==> config.mk <==
export PLATFORM = ihp-sg13g2
export DESIGN_NAME = vga_sync_gen_flat
export DESIGN_NICKNAME = d
export VERILOG_FILES = /design/src/rtl/vga_sync_gen_if.sv /design/src/rtl/vga_sync_gen.sv /design/src/flat_wrapper.sv
export SDC_FILE = /design/constraint.sdc
export NUM_CORES = 1
export LEC_CHECK = 0
export BUFFER_PORTS_ARGS = -buffer_cell sg13g2_buf_2
export CAP_MARGIN = 15
export CORE_MARGIN = 20
export CORE_UTILIZATION = 45
export CTS_CLUSTER_DIAMETER = 80
export DETAILED_ROUTE_END_ITERATION = 12
export PLACE_DENSITY = 0.67
export SYNTH_ARGS = -nofsm -noshare
export SYNTH_HDL_FRONTEND = slang
export SYNTH_SLANG_ARGS = --single-unit
==> constraint.sdc <==
create_clock -name CLK -period 1.31 [get_ports CLK]
set_input_delay 0.0655 -clock CLK [delete_from_list [all_inputs] [get_ports CLK]]
set_output_delay 0.0655 -clock CLK [all_outputs]
set_load 0.03 [all_outputs]
==> src/rtl/vga_sync_gen_if.sv <==
// rtl/vga_sync_gen_if.sv - VGA timing outputs bundled for the pixel generator stage
interface vga_sync_gen_if;
  logic       hsync;
  logic       vsync;
  logic       video_on;
  logic       p_tick;
  logic       f_tick;
  logic [9:0] pix_x;
  logic [9:0] pix_y;

  modport master (
    output hsync, vsync, video_on, p_tick, f_tick, pix_x, pix_y
  );

  modport slave (
    input hsync, vsync, video_on, p_tick, f_tick, pix_x, pix_y
  );
endinterface

==> src/rtl/vga_sync_gen.sv <==
// rtl/vga_sync_gen.sv - 640x480@60 VGA timing generator with pixel-rate divider
// Sync and blanking are registered from next-state counters so they align with pix_x/pix_y.
module vga_sync_gen #(
  parameter int CLK_DIV = 2,
  parameter int HD      = 640,
  parameter int HF      = 16,
  parameter int HR      = 96,
  parameter int HB      = 48,
  parameter int VD      = 480,
  parameter int VF      = 10,
  parameter int VR      = 2,
  parameter int VB      = 33
) (
  input  logic            CLK,
  input  logic            RESET,
  vga_sync_gen_if.master  vga
);
  localparam int H_TOTAL = HD + HF + HR + HB;
  localparam int V_TOTAL = VD + VF + VR + VB;
  localparam int DIV_W   = (CLK_DIV > 1) ? $clog2(CLK_DIV) : 1;

  logic [DIV_W-1:0] div_cnt;
  logic             tick;
  logic [9:0]       h_cnt;
  logic [9:0]       v_cnt;
  logic [9:0]       h_next;
  logic [9:0]       v_next;
  logic             h_last;
  logic             v_last;

  assign tick   = (div_cnt == DIV_W'(CLK_DIV - 1));
  assign h_last = (h_cnt == 10'(H_TOTAL - 1));
  assign v_last = (v_cnt == 10'(V_TOTAL - 1));

  always_comb begin
    h_next = h_cnt;
    v_next = v_cnt;
    if (tick) begin
      if (h_last) begin
        h_next = 10'd0;
        v_next = v_last ? 10'd0 : v_cnt + 10'd1;
      end else begin
        h_next = h_cnt + 10'd1;
      end
    end
  end

  always_ff @(posedge CLK) begin
    if (RESET) begin
      div_cnt      <= '0;
      h_cnt        <= 10'd0;
      v_cnt        <= 10'd0;
      vga.hsync    <= 1'b1;
      vga.vsync    <= 1'b1;
      vga.video_on <= 1'b0;
      vga.p_tick   <= 1'b0;
      vga.f_tick   <= 1'b0;
    end else begin
      div_cnt      <= tick ? '0 : div_cnt + DIV_W'(1);
      h_cnt        <= h_next;
      v_cnt        <= v_next;
      // Sync pulses are active low inside the retrace window.
      vga.hsync    <= !((h_next >= 10'(HD + HF)) && (h_next <= 10'(HD + HF + HR - 1)));
      vga.vsync    <= !((v_next >= 10'(VD + VF)) && (v_next <= 10'(VD + VF + VR - 1)));
      vga.video_on <= (h_next < 10'(HD)) && (v_next < 10'(VD));
      vga.p_tick   <= tick;
      vga.f_tick   <= tick && h_last && v_last;
    end
  end

  assign vga.pix_x = h_cnt;
  assign vga.pix_y = v_cnt;
endmodule

==> src/flat_wrapper.sv <==
// flat-port wrapper written by rule: the top's interface ports become plain ports
module vga_sync_gen_flat 
#(
  parameter int CLK_DIV = 2,
  parameter int HD      = 640,
  parameter int HF      = 16,
  parameter int HR      = 96,
  parameter int HB      = 48,
  parameter int VD      = 480,
  parameter int VF      = 10,
  parameter int VR      = 2,
  parameter int VB      = 33
)
  (CLK, RESET, vga_hsync, vga_vsync, vga_video_on, vga_p_tick, vga_f_tick, vga_pix_x, vga_pix_y);
  vga_sync_gen_if vga_i ();
  input  logic CLK;
  input  logic RESET;
  output wire logic [$bits(vga_i.hsync)-1:0] vga_hsync;
  output wire logic [$bits(vga_i.vsync)-1:0] vga_vsync;
  output wire logic [$bits(vga_i.video_on)-1:0] vga_video_on;
  output wire logic [$bits(vga_i.p_tick)-1:0] vga_p_tick;
  output wire logic [$bits(vga_i.f_tick)-1:0] vga_f_tick;
  output wire logic [$bits(vga_i.pix_x)-1:0] vga_pix_x;
  output wire logic [$bits(vga_i.pix_y)-1:0] vga_pix_y;
  assign vga_hsync = vga_i.hsync;
  assign vga_vsync = vga_i.vsync;
  assign vga_video_on = vga_i.video_on;
  assign vga_p_tick = vga_i.p_tick;
  assign vga_f_tick = vga_i.f_tick;
  assign vga_pix_x = vga_i.pix_x;
  assign vga_pix_y = vga_i.pix_y;
  vga_sync_gen #(.CLK_DIV(CLK_DIV), .HD(HD), .HF(HF), .HR(HR), .HB(HB), .VD(VD), .VF(VF), .VR(VR), .VB(VB)) u_core (.CLK(CLK), .RESET(RESET), .vga(vga_i));
endmodule
Yosys cells after proc, flatten, opt, wreduce, memory -nomap -nowiden
Index checks and enable logic that the tools add are counted.
Word-level totals
  bits in read-only memories: 0
  word-level logic and storage cells: 32
  output and inout bits: 25
  bits in registers: 26
  memories kept: 0
  bits in latches: 0
  RAM bits: 0
Cells by class
  add/subtract/negate cells: 3
  bitwise operators: 0
  reductions and logical operators: 8
  divide/modulo/power cells: 0
  $mul: 0
  shift-type cells: 0
  equal/unequal tests: 2
  mux-type cells: 5
  $lt $le $gt $ge: 6
Operator list (number)
  2-to-1 mux 10 bit: 5
  adder 10 x 1 -> 10 bit (second input constant): 2
  equality test 10 bit (second input constant): 2
  greater-or-equal comparator 10 bit (second input constant): 1
  greater-or-equal comparator 10 x 9 -> 1 bit (second input constant): 1
  <= comparator 10 bit (second input constant): 1
  <= comparator 10 x 9 -> 1 bit (second input constant): 1
  < comparator 10 bit (second input constant): 1
  < comparator 10 x 9 -> 1 bit (second input constant): 1
  logical AND 1 bit: 5
  zero test 1 bit: 2
  OR reduction 2 bit: 1
  adder 1 bit (second input constant): 1

Logic depth before layout (Yosys ltp)
Gate-level depths: netlist of the first run.
  depth in word-level cells: 7
  depth in mapped cells: 7
  mapped depth without buffers: 5

Worst setup path after synthesis of the first run
OpenSTA, ideal clock, no wires.
  path type: register to register
  from: register u_core.h_cnt[1], in the netlist u_core.vga.pix_x[1]
  to: register, netlist name u_core.vga.vsync
  stages on the path, launching flop included: 8
  arrival: 1140 ps
  setup slack: 40 ps
  cell sequence: dfrbpq_1 -> and4_1 -> buf_8 -> and2_2 -> buf_8 -> nand4_1 -> a221oi_1 -> nand3_1
On the way
  word-level cells in the longest chain between the ends: 6
Ends and longest elaborated chain
  start, declared: line vga_sync_gen.sv:24  | logic [9:0] h_cnt;
  start signal, assigned: line vga_sync_gen.sv:60  | h_cnt <= h_next;
  equality test 10 bit (*): line vga_sync_gen.sv:32  | assign h_last = (h_cnt == 10'(H_TOTAL - 1));
  2-to-1 mux 10 bit (*): line vga_sync_gen.sv:39  | if (h_last) begin
  2-to-1 mux 10 bit (*): line vga_sync_gen.sv:38  | if (tick) begin
  greater-or-equal comparator 10 x 9 -> 1 bit / <= comparator 10 x 9 -> 1 bit (equally long branches): line vga_sync_gen.sv:64  | vga.vsync <= !((v_next >= 10'(VD + VF)) && (v_next <= 10'(VD + VF + VR - 1)));
  logical AND 1 bit (*): line vga_sync_gen.sv:64
  zero test 1 bit (*): line vga_sync_gen.sv:64
Every way passes the cells marked *; elsewhere a longest branch is shown, timed or not.
A chain may end at the register's enable or synchronous reset.

Worst setup path in the final report of the first run
  from: register u_core.h_cnt[2], in the netlist u_core.vga.pix_x[2]
  to: register, netlist name u_core.vga.vsync
On the way
  word-level cells in the longest chain between the ends: 6
Ends and longest elaborated chain (line)
  equality test 10 bit (*): vga_sync_gen.sv:32
  2-to-1 mux 10 bit (*): vga_sync_gen.sv:39
  2-to-1 mux 10 bit (*): vga_sync_gen.sv:38
  greater-or-equal comparator 10 x 9 -> 1 bit / <= comparator 10 x 9 -> 1 bit (equally long branches): vga_sync_gen.sv:64
  logical AND 1 bit (*): vga_sync_gen.sv:64
  zero test 1 bit (*): vga_sync_gen.sv:64
Marked as above.

==> run metrics, run 1 <==
n_diodes 0; fmax 807.2 MHz; Psw 0.2022 mW; max-fanout violation count 0; combinational share of power 3.0%; FP Rows 18; Power Internal 1.231 mW; nets@finish 217; Slew Limit Fails 0; global-route wire length before repair 7.257 mm; post-DP HPWL 3.577 mm; DR pass1 iterations 4; Core Box Area 5030 sq um; RePlAce Congestion 0.5025; DR vias/cell 5.419; sw frac 14.11%; cell area after synthesis 2493 sq um; max-cap violation count 0; largest net degree at the start of global routing 9; Max VDD drop 0.005461 V; vias in the first global route 1201; latest clock arrival within the worst-skew pair 190 ps; Max FO, Critical Path 8; Routed wire per std cell 20.94 um; power per cell area 470.5 nW/um^2; P_leak 136.3 nW; number of buffers added on ports 26; Die Y-Extent 114.4 um; DR vias 1165; final hold violations 0; Total GRT Usage 5.058%; Die X 114.4 um; global route overflow 0; synth top area cells dfrbpq_1, nor2_1, xor2_1; Sink Count 26; power share of the clock group 21.8%; H-tree Lvls 2; Post-CTS Setup Inserts 0; DIE AREA 13090 sq um; minimum clock period after layout 1239 ps; Critical Path End Type flop; Crit Path Category reg -> reg; clock buffer count from CTS 5; RSZ-0062 raised after global routing false; clock tree buffer depth 2; Synth Warn # 1; Residual DRC 0; Max-slew headroom 92.05%; status completed; fraction of layout cells with a size suffix above 1 18.60%; I/O pins 27; Power Total 1.433 mW; Tap Count 0; Hold Path Class in -> reg; sequential cell area fraction in the yosys report 51.09%; CP Launch Type flop; clk slew on worst S/H paths 50 ps; Tcrit/Tclk final 94.56%; Sum Neg Setup Slack 0 ps; most instantiated library cell after synthesis dfrbpq_1; Synth Register Bits 26; wl on Metal2 2.406 mm; CTS tree done; initial antenna violation count 0; area share of the largest cell type after synthesis 51.09%; worst slew pin tran 199.4 ps; Synth Instances 146; Critical Path AT 1300 ps; hold slack final 144.2 ps; Setup Viol. Count Final 0; CTS Hold Buffers Added 0; dominant synthesized flop cell dfrbpq_1; Metal4 Routed Length 76 um; Mean Syn Cell Area 17.08 sq um; synth cell count leaders dfrbpq_1, nor2_1, nand2_1, nand3_1, nor3_1; Initial Utilization 49.57%; Iteration-0 DRC Markers 48; Metal3 Routed Length 2.020 mm; post-synth cell types 32; Worst Clk Skew 6.670 ps; clk root buf buf_4; Area growth, synth to finish 22.20%; Sequential Power Share 75.2%; antenna-violating nets left 0; largest area contributor in the netlist dfrbpq_1; final WL 4.503 mm; Worst EP required 1370 ps
[worst paths after layout]
| check | start | endpoint | slack [ps] | cells after the start |
|---|---|---|---|---|
| hold reg to reg | u_core.vga.pix_y[3] | u_core.vga.pix_y[3] | 350 | 2 |
| hold / removal | RESET | u_core.vga.pix_y[1] | 140 | 3 |
| setup reg to reg | u_core.vga.pix_x[2] | u_core.vga.vsync | 70 | 5 |
| setup / recovery | u_core.vga.pix_x[2] | u_core.vga.vsync | 70 | 5 |
[cells by family after synthesis]
group | count (synthesis) | synth area share, %
AND/OR/NAND/NOR | 76 | 29.19
flip-flops | 26 | 51.09
AO/OA/AOI/OAI | 18 | 7.274
XOR/XNOR | 12 | 6.987
buffers and inverters | 12 | 4.440
multiplexers | 1 | 0.7278
other | 1 | 0.2911
[sequential cells by signal, indices dropped and copies added, names as in the netlist]
register             count
u_core.vga.pix_x        10
u_core.vga.pix_y        10
u_core.div_cnt           1
u_core.vga.f_tick        1
u_core.vga.hsync         1
u_core.vga.p_tick        1
u_core.vga.video_on      1
u_core.vga.vsync         1
[power groups by stage]
stage / combinational [mW] / clock [mW] / sequential (mW)
after CTS: 0.0425 / 0.325 / 1.08
after global placement: 0.0418 / 0 / 1.09
final: 0.0431 / 0.312 / 1.08
after global routing: 0.0491 / 0.351 / 1.08
after detailed placement: 0.0422 / 0 / 1.09
after floorplan: 0.0206 / 0 / 1.10
[layout by cell type (no fill, tap or decap), drive strengths merged]
| cell type | count |
|---|---|
| nand3b | 1 |
| nor2b | 4 |
| inv | 8 |
| or4 | 1 |
| a21o | 2 |
| mux2 | 1 |
| a21oi | 7 |
| tiehi | 26 |
| and4 | 3 |
| and2 | 8 |
| buf | 48 |
| or2 | 1 |
| o21ai | 5 |
| a221oi | 1 |
| and3 | 3 |
| nand4 | 7 |
| a22oi | 3 |
| nor3 | 8 |
| nand3 | 9 |
| nand2 | 9 |
| nor4 | 3 |
| nor2 | 17 |
| xor2 | 7 |
| nand2b | 2 |
| xnor2 | 5 |
| dfrbpq | 26 |
[worst max-delay path, stage by stage (launching register included)]
cell,delay [ps]
dfrbpq_1,210
and4_2,220
and2_2,170
nand4_1,130
a221oi_1,250
nand3_1,120
[per-layer routing]
layer   vias to the layer above  track usage (%)  part of all wire (%)
Metal5                        -                0                     0
Metal1                      639                -                     -
Metal3                       20            7.947                    45
Metal4                        0                0                   1.7
Metal2                      506            12.89                    53
[repair_timing]
item	in CTS	in global routing
resized for setup	0	4
endpoints found under the hold margin	0	0
endpoints found under the setup margin	0	2
[metrics by stage]
step                      setup slack, ps  instance area, sq um  std cells  util (%)
after CTS                           83.57                  3039        215     60.43
after global placement              150.4                  2956        208     58.77
final                               71.22                  3046        215     60.57
after detailed placement            102.5                  2956        208     58.77
after floorplan                     40.36                  2674        171         -
after global routing                5.990                  3046        215     60.57
[cell type report]
type,count,area [sq um]
Timing Repair Buffer,43,361.1
Inverter,6,32.66
Sequential cell,26,1277
Fill cell,270,1983
Tie cell,26,188.7
Multi-Input combinational cell,107,1103
Clock buffer,5,72.58
Clock inverter,2,10.89
No activity file was read; power rests on OpenSTA's default activity.
==> run 2, diff against run 1 <==
--- a/config.mk
+++ b/config.mk
@@ -11,7 +11,7 @@
 export CORE_UTILIZATION = 45
 export CTS_CLUSTER_DIAMETER = 80
 export DETAILED_ROUTE_END_ITERATION = 12
-export PLACE_DENSITY = 0.67
+export PLACE_DENSITY = 0.69
 export SYNTH_ARGS = -nofsm -noshare
 export SYNTH_HDL_FRONTEND = slang
 export SYNTH_SLANG_ARGS = --single-unit
==> constraint.sdc (replaced) <==
create_clock -name CLK -period 1.1 [get_ports CLK]
set_input_delay 0.055 -clock CLK [delete_from_list [all_inputs] [get_ports CLK]]
set_output_delay 0.055 -clock CLK [all_outputs]
set_load 0.03 [all_outputs]
==> run 2 against run 1 <==
Effect of this change:
- the run now ends with negative setup slack unresolved
- hold slack lost 22 ps
- critical path type unchanged
- clock skew decreased by 3.0 ps
- largest cell class unchanged
- global-route usage up 0.23 points
- wire length up 7.1%
- design area up 8.2%
- critical endpoint unchanged
- sequential power up 19%
- register-to-register slack worse by 120 ps
- final cell count up 12%
- sequential share of layout area shrank 2.9 points
==> run metrics, run 2 (same netlist as run 1, synthesis figures left out) <==
status complete, but fails checks; failing checks negative setup slack; n_diodes 0; number of buffers added on ports 26; Crit Path Category reg -> reg; Max-slew headroom 91.85%; dpl ws -34.62 ps; clk slew on worst S/H paths 50 ps; crit path cell chain and4_1 -> and2_2 -> nand4_1 -> a221oi_1 -> nand3_1; Iteration-0 DRC Markers 49; Critical Path End Type flop; Residual DRC 0; final WL 4.822 mm; RSZ-0062 raised after global routing true; Sink Count 26; antenna-violating nets left 0; Total GRT Usage 5.293%; CP Launch Type flop; hold slack final 122.7 ps; DR vias 1270; largest net degree at the start of global routing 9; most frequent cells in the layout buf_1, buf_2, tiehi; CP top delay family simple AND/OR/NAND/NOR gates; H-tree Lvls 2; CTS tree done; Routed wire per std cell 20.01 um; Die X 114.4 um; power share of the clock group 22.3%; Sum Neg Setup Slack -54.32 ps; clk root buf buf_4; final hold violations 0; Power Total 1.724 mW; global route overflow 0; Setup Viol. Count Final 2; worst path buffer plus inverter count 0; initial antenna violation count 0; post-DP HPWL 3.726 mm; Worst EP required 1170 ps; I/O pins 27; DIE AREA 13090 sq um; Worst Clk Skew 3.629 ps; DR vias/cell 5.270; max-fanout violation count 0; vias in the first global route 1313; critical path's slowest cell a221oi_1; CP max stage delay 240 ps; max-cap violation count 0; clock buffer count from CTS 5; FP Rows 18; Core Box Area 5030 sq um; P_leak 123.0 nW; fmax 874.1 MHz; Psw 0.2448 mW; clock tree buffer depth 2; Initial Utilization 49.57%; minimum clock period after layout 1144 ps; final worst setup slack -44.07 ps; power per cell area 523.1 nW/um^2; worst slew pin tran 204.3 ps; commonest non-fill, non-tap cell in the layout buf_1; latest clock arrival within the worst-skew pair 190 ps; Power Internal 1.479 mW; nets@finish 242; Die Y-Extent 114.4 um; sw frac 14.20%; combinational share of power 3.3%; Tap Count 0; Tcrit/Tclk final 104.0%; Critical Path AT 1210 ps; RePlAce Congestion 0.4834; fraction of layout cells with a size suffix above 1 23.24%; Max VDD drop 0.005739 V; global-route wire length before repair 7.567 mm; Hold Path Class in -> reg; DR pass1 iterations 4; Slew Limit Fails 0; Sequential Power Share 74.3%; Max FO, Critical Path 4; Area growth, synth to finish 32.17%
==> run 2: cell count changes in the layout (fill, tap and decap cells not counted), sizes merged <==
cell,delta
buf,+26
==> run 2: cell type report <==
class / instances / area [sq um]
repair buffers: 68 / 566.1
inverters: 6 / 32.66
fillers: 264 / 1735
tie cells: 26 / 188.7
flip-flops and latches: 26 / 1285
clock inverters: 2 / 10.89
multi-input cells: 107 / 1132
clock buffers: 6 / 79.83
==> run 2: what timing repair did <==
item	CTS	global route
pin swaps	4	9
setup buffers	5	7
endpoints found under the setup margin	3	16
hold endpoints to repair	0	0
resized for setup	2	11
hold buffers	0	0
==> run 2: tightest hold or removal path, cell delays in order <==
cell	delay, ps
buf_2	60
nor2b_1	40
mux2_1	120
==> run 2: worst paths after layout <==
check                           cells past startpoint  slack, ps                 from                   to
worst min register to register                      2        380  u_core.vga.pix_x[3]  u_core.vga.pix_x[3]
worst max-delay path                                5        -40  u_core.vga.pix_x[1]     u_core.vga.vsync
worst min-delay path                                3        120                RESET  u_core.vga.pix_y[1]
worst max register to register                      5        -40  u_core.vga.pix_x[1]     u_core.vga.vsync
==> run 2: routing by layer <==
layer   share of wire (%)  GRT usage, %  wire, um
Metal2                 53         14.19      2564
Metal4                4.3             0       208
Metal5                  0             0         0
Metal3                 42         7.777      2049
==> run 2: metrics by stage <==
| step | utilization [%] | cell area (sq um) | instances |
|---|---|---|---|
| global route | 65.51 | 3295 | 241 |
| global placement | 61.69 | 3103 | 226 |
| CTS | 64.25 | 3231 | 239 |
| finish | 65.51 | 3295 | 241 |
| detailed placement | 61.69 | 3103 | 226 |
| floorplan | - | 2685 | 171 |
==> run 2: power by group through the flow <==
stage,sequential (mW),combinational (mW),clock [mW]
floorplan,1.31,0.0247,0
global placement,1.30,0.0548,0
detailed placement,1.30,0.0560,0
CTS,1.28,0.0561,0.401
global route,1.28,0.0659,0.438
finish,1.28,0.0576,0.385
==> run 3, diff against run 2 <==
==> constraint.sdc (replaced) <==
create_clock -name CLK -period 1.1 [get_ports CLK]
set_input_delay 0.275 -clock CLK [delete_from_list [all_inputs] [get_ports CLK]]
set_output_delay 0.275 -clock CLK [all_outputs]
set_load 0.03 [all_outputs]
==> run 3 against run 2 <==
Effect of this change:
- the flow now finishes without violations
- non-clock buffer count unchanged
- sequential power about the same
- power increased by 0.12%
- clock power about the same
- critical path depth increased by 1
- worst setup slack improved by 53 ps
- wire length decreased by 6.5%
- critical path type unchanged
- register-to-register slack improved by 50 ps
- via count decreased by 0.55%
- final cell count unchanged
- core utilization decreased by 0.54 points
==> run metrics, run 3 (same netlist as run 1, synthesis figures left out) <==
commonest non-fill, non-tap cell in the layout buf_1; status completed; Setup Viol. Count Final 0; vias in the first global route 1272; H-tree Lvls 2; global-route wire length before repair 7.207 mm; crit path cell chain and4_2 -> buf_2 -> nand4_1 -> o21ai_1 -> a221oi_1 -> nor3_1; RePlAce Congestion 0.4891; Die Y-Extent 114.4 um; fin util 64.97%; Worst Clk Skew 5.743 ps; fmax 916.3 MHz; Die X 114.4 um; CTS tree done; Max VDD drop 0.007447 V; Slew Limit Fails 0; Initial Utilization 49.57%; area of the multi-input gates 1112 sq um; nets@finish 242; CP Launch Type flop; minimum clock period after layout 1091 ps; Sink Count 26; antenna-violating nets left 0; DIE AREA 13090 sq um; n_diodes 0; DR vias 1263; I/O pins 27; latest clock arrival within the worst-skew pair 200 ps; largest net degree at the start of global routing 9; clk slew on worst S/H paths 50 ps; final worst setup slack 8.596 ps; Critical Path End Type flop; final hold violations 0; clk root buf buf_4; Core Box Area 5030 sq um; Hold Path Class in -> reg; Max FO, Critical Path 4; power per cell area 528.1 nW/um^2; DR vias/cell 5.241; CTS Hold Buffers Added 0; clock buffer count from CTS 5; CP max stage delay 200 ps; Routed wire per std cell 18.70 um; final WL 4.507 mm; Tcrit/Tclk final 99.22%; clock tree buffer depth 2; sequential cell area 1288 sq um; Area growth, synth to finish 31.08%; RSZ-0062 raised after global routing true; number of buffers added on ports 26; P_leak 126.8 nW; Crit Path Category reg -> reg; dpl ws -1.732 ps; Tap Count 0; most frequent cells in the layout buf_1, buf_2, tiehi; Worst EP required 1170 ps; Placed Cells 225; Residual DRC 0; critical path's slowest cell and4_2; Metal4 Routed Length 121 um; Max-slew headroom 92.68%; Sum Neg Setup Slack 0 ps; FP Rows 18; Total GRT Usage 5.002%; max-cap violation count 0; worst slew pin tran 183.6 ps; Iteration-0 DRC Markers 76; DR pass1 iterations 4; fraction of layout cells with a size suffix above 1 23.65%; fill count 254; global route overflow 0; Metal3 Routed Length 2.010 mm; Critical Path AT 1160 ps; initial antenna violation count 0; wl on Metal2 2.372 mm; max-fanout violation count 0; post-DP HPWL 3.616 mm; Finished Layout Cells 241; hold slack final 248.6 ps
[run 3: cell count changes in the layout (fill, tap and decap cells not counted), moves of 2 or more]
cell,previous run,this run
nor3_1,6,8
buf_2,31,34
dfrbpq_1,20,18
buf_1,37,35
nor3_2,2,0
dfrbpq_2,6,8
[run 3: layer usage]
metal   global-route usage (%)  share of wire (%)
Metal2                   12.25                 53
Metal4                       0                2.7
Metal5                       0              0.067
Metal3                   8.230                 45
[run 3: layout make-up]
class	instances	share of cell area, %
multi-input cells	107	34.04
clock buffers	6	2.443
inverters	6	0.9994
tie cells	26	5.775
repair buffers	68	16.99
flip-flops and latches	26	39.42
clock inverters	2	0.3331
[run 3: final timing paths]
| kind | start | depth (start not counted) | to | slack, ps |
|---|---|---|---|---|
| worst min register to register | u_core.vga.pix_x[3] | 2 | u_core.vga.pix_x[3] | 380 |
| worst max register to register | u_core.vga.pix_x[2] | 6 | u_core.vga.video_on | 9 |
| worst max-delay path | u_core.vga.pix_x[2] | 6 | u_core.vga.video_on | 9 |
| worst min-delay path | RESET | 2 | u_core.vga.f_tick | 250 |
[run 3: report_power, final]
part	total, mW	internal, mW	switching, mW
clock network	0.387	0.184	0.203
logic	0.0575	0.0170	0.0405
registers	1.28	1.28	0.00290
[run 3: worst max-delay path, delay by kind of cell, from the launching register on]
kind,cells,cell delay [ps]
and+or+nand+nor,3,410
buffers and inverters,1,100
DFF,1,190
AOI/OAI and AO/OA,2,280
[run 3: stage by stage]
step	power (mW)	cell area, sq um
finish	1.726	3268
CTS	1.740	3204
global route	1.784	3268
detailed placement	1.356	3097
floorplan	1.336	2685
global placement	1.354	3097
[run 3: timing repair]
| item | 4_1_cts | 5_1_grt |
|---|---|---|
| setup endpoints to repair | 5 | 14 |
| setup buffers | 2 | 6 |
| pin swaps | 3 | 14 |
| gates resized for setup | 2 | 9 |
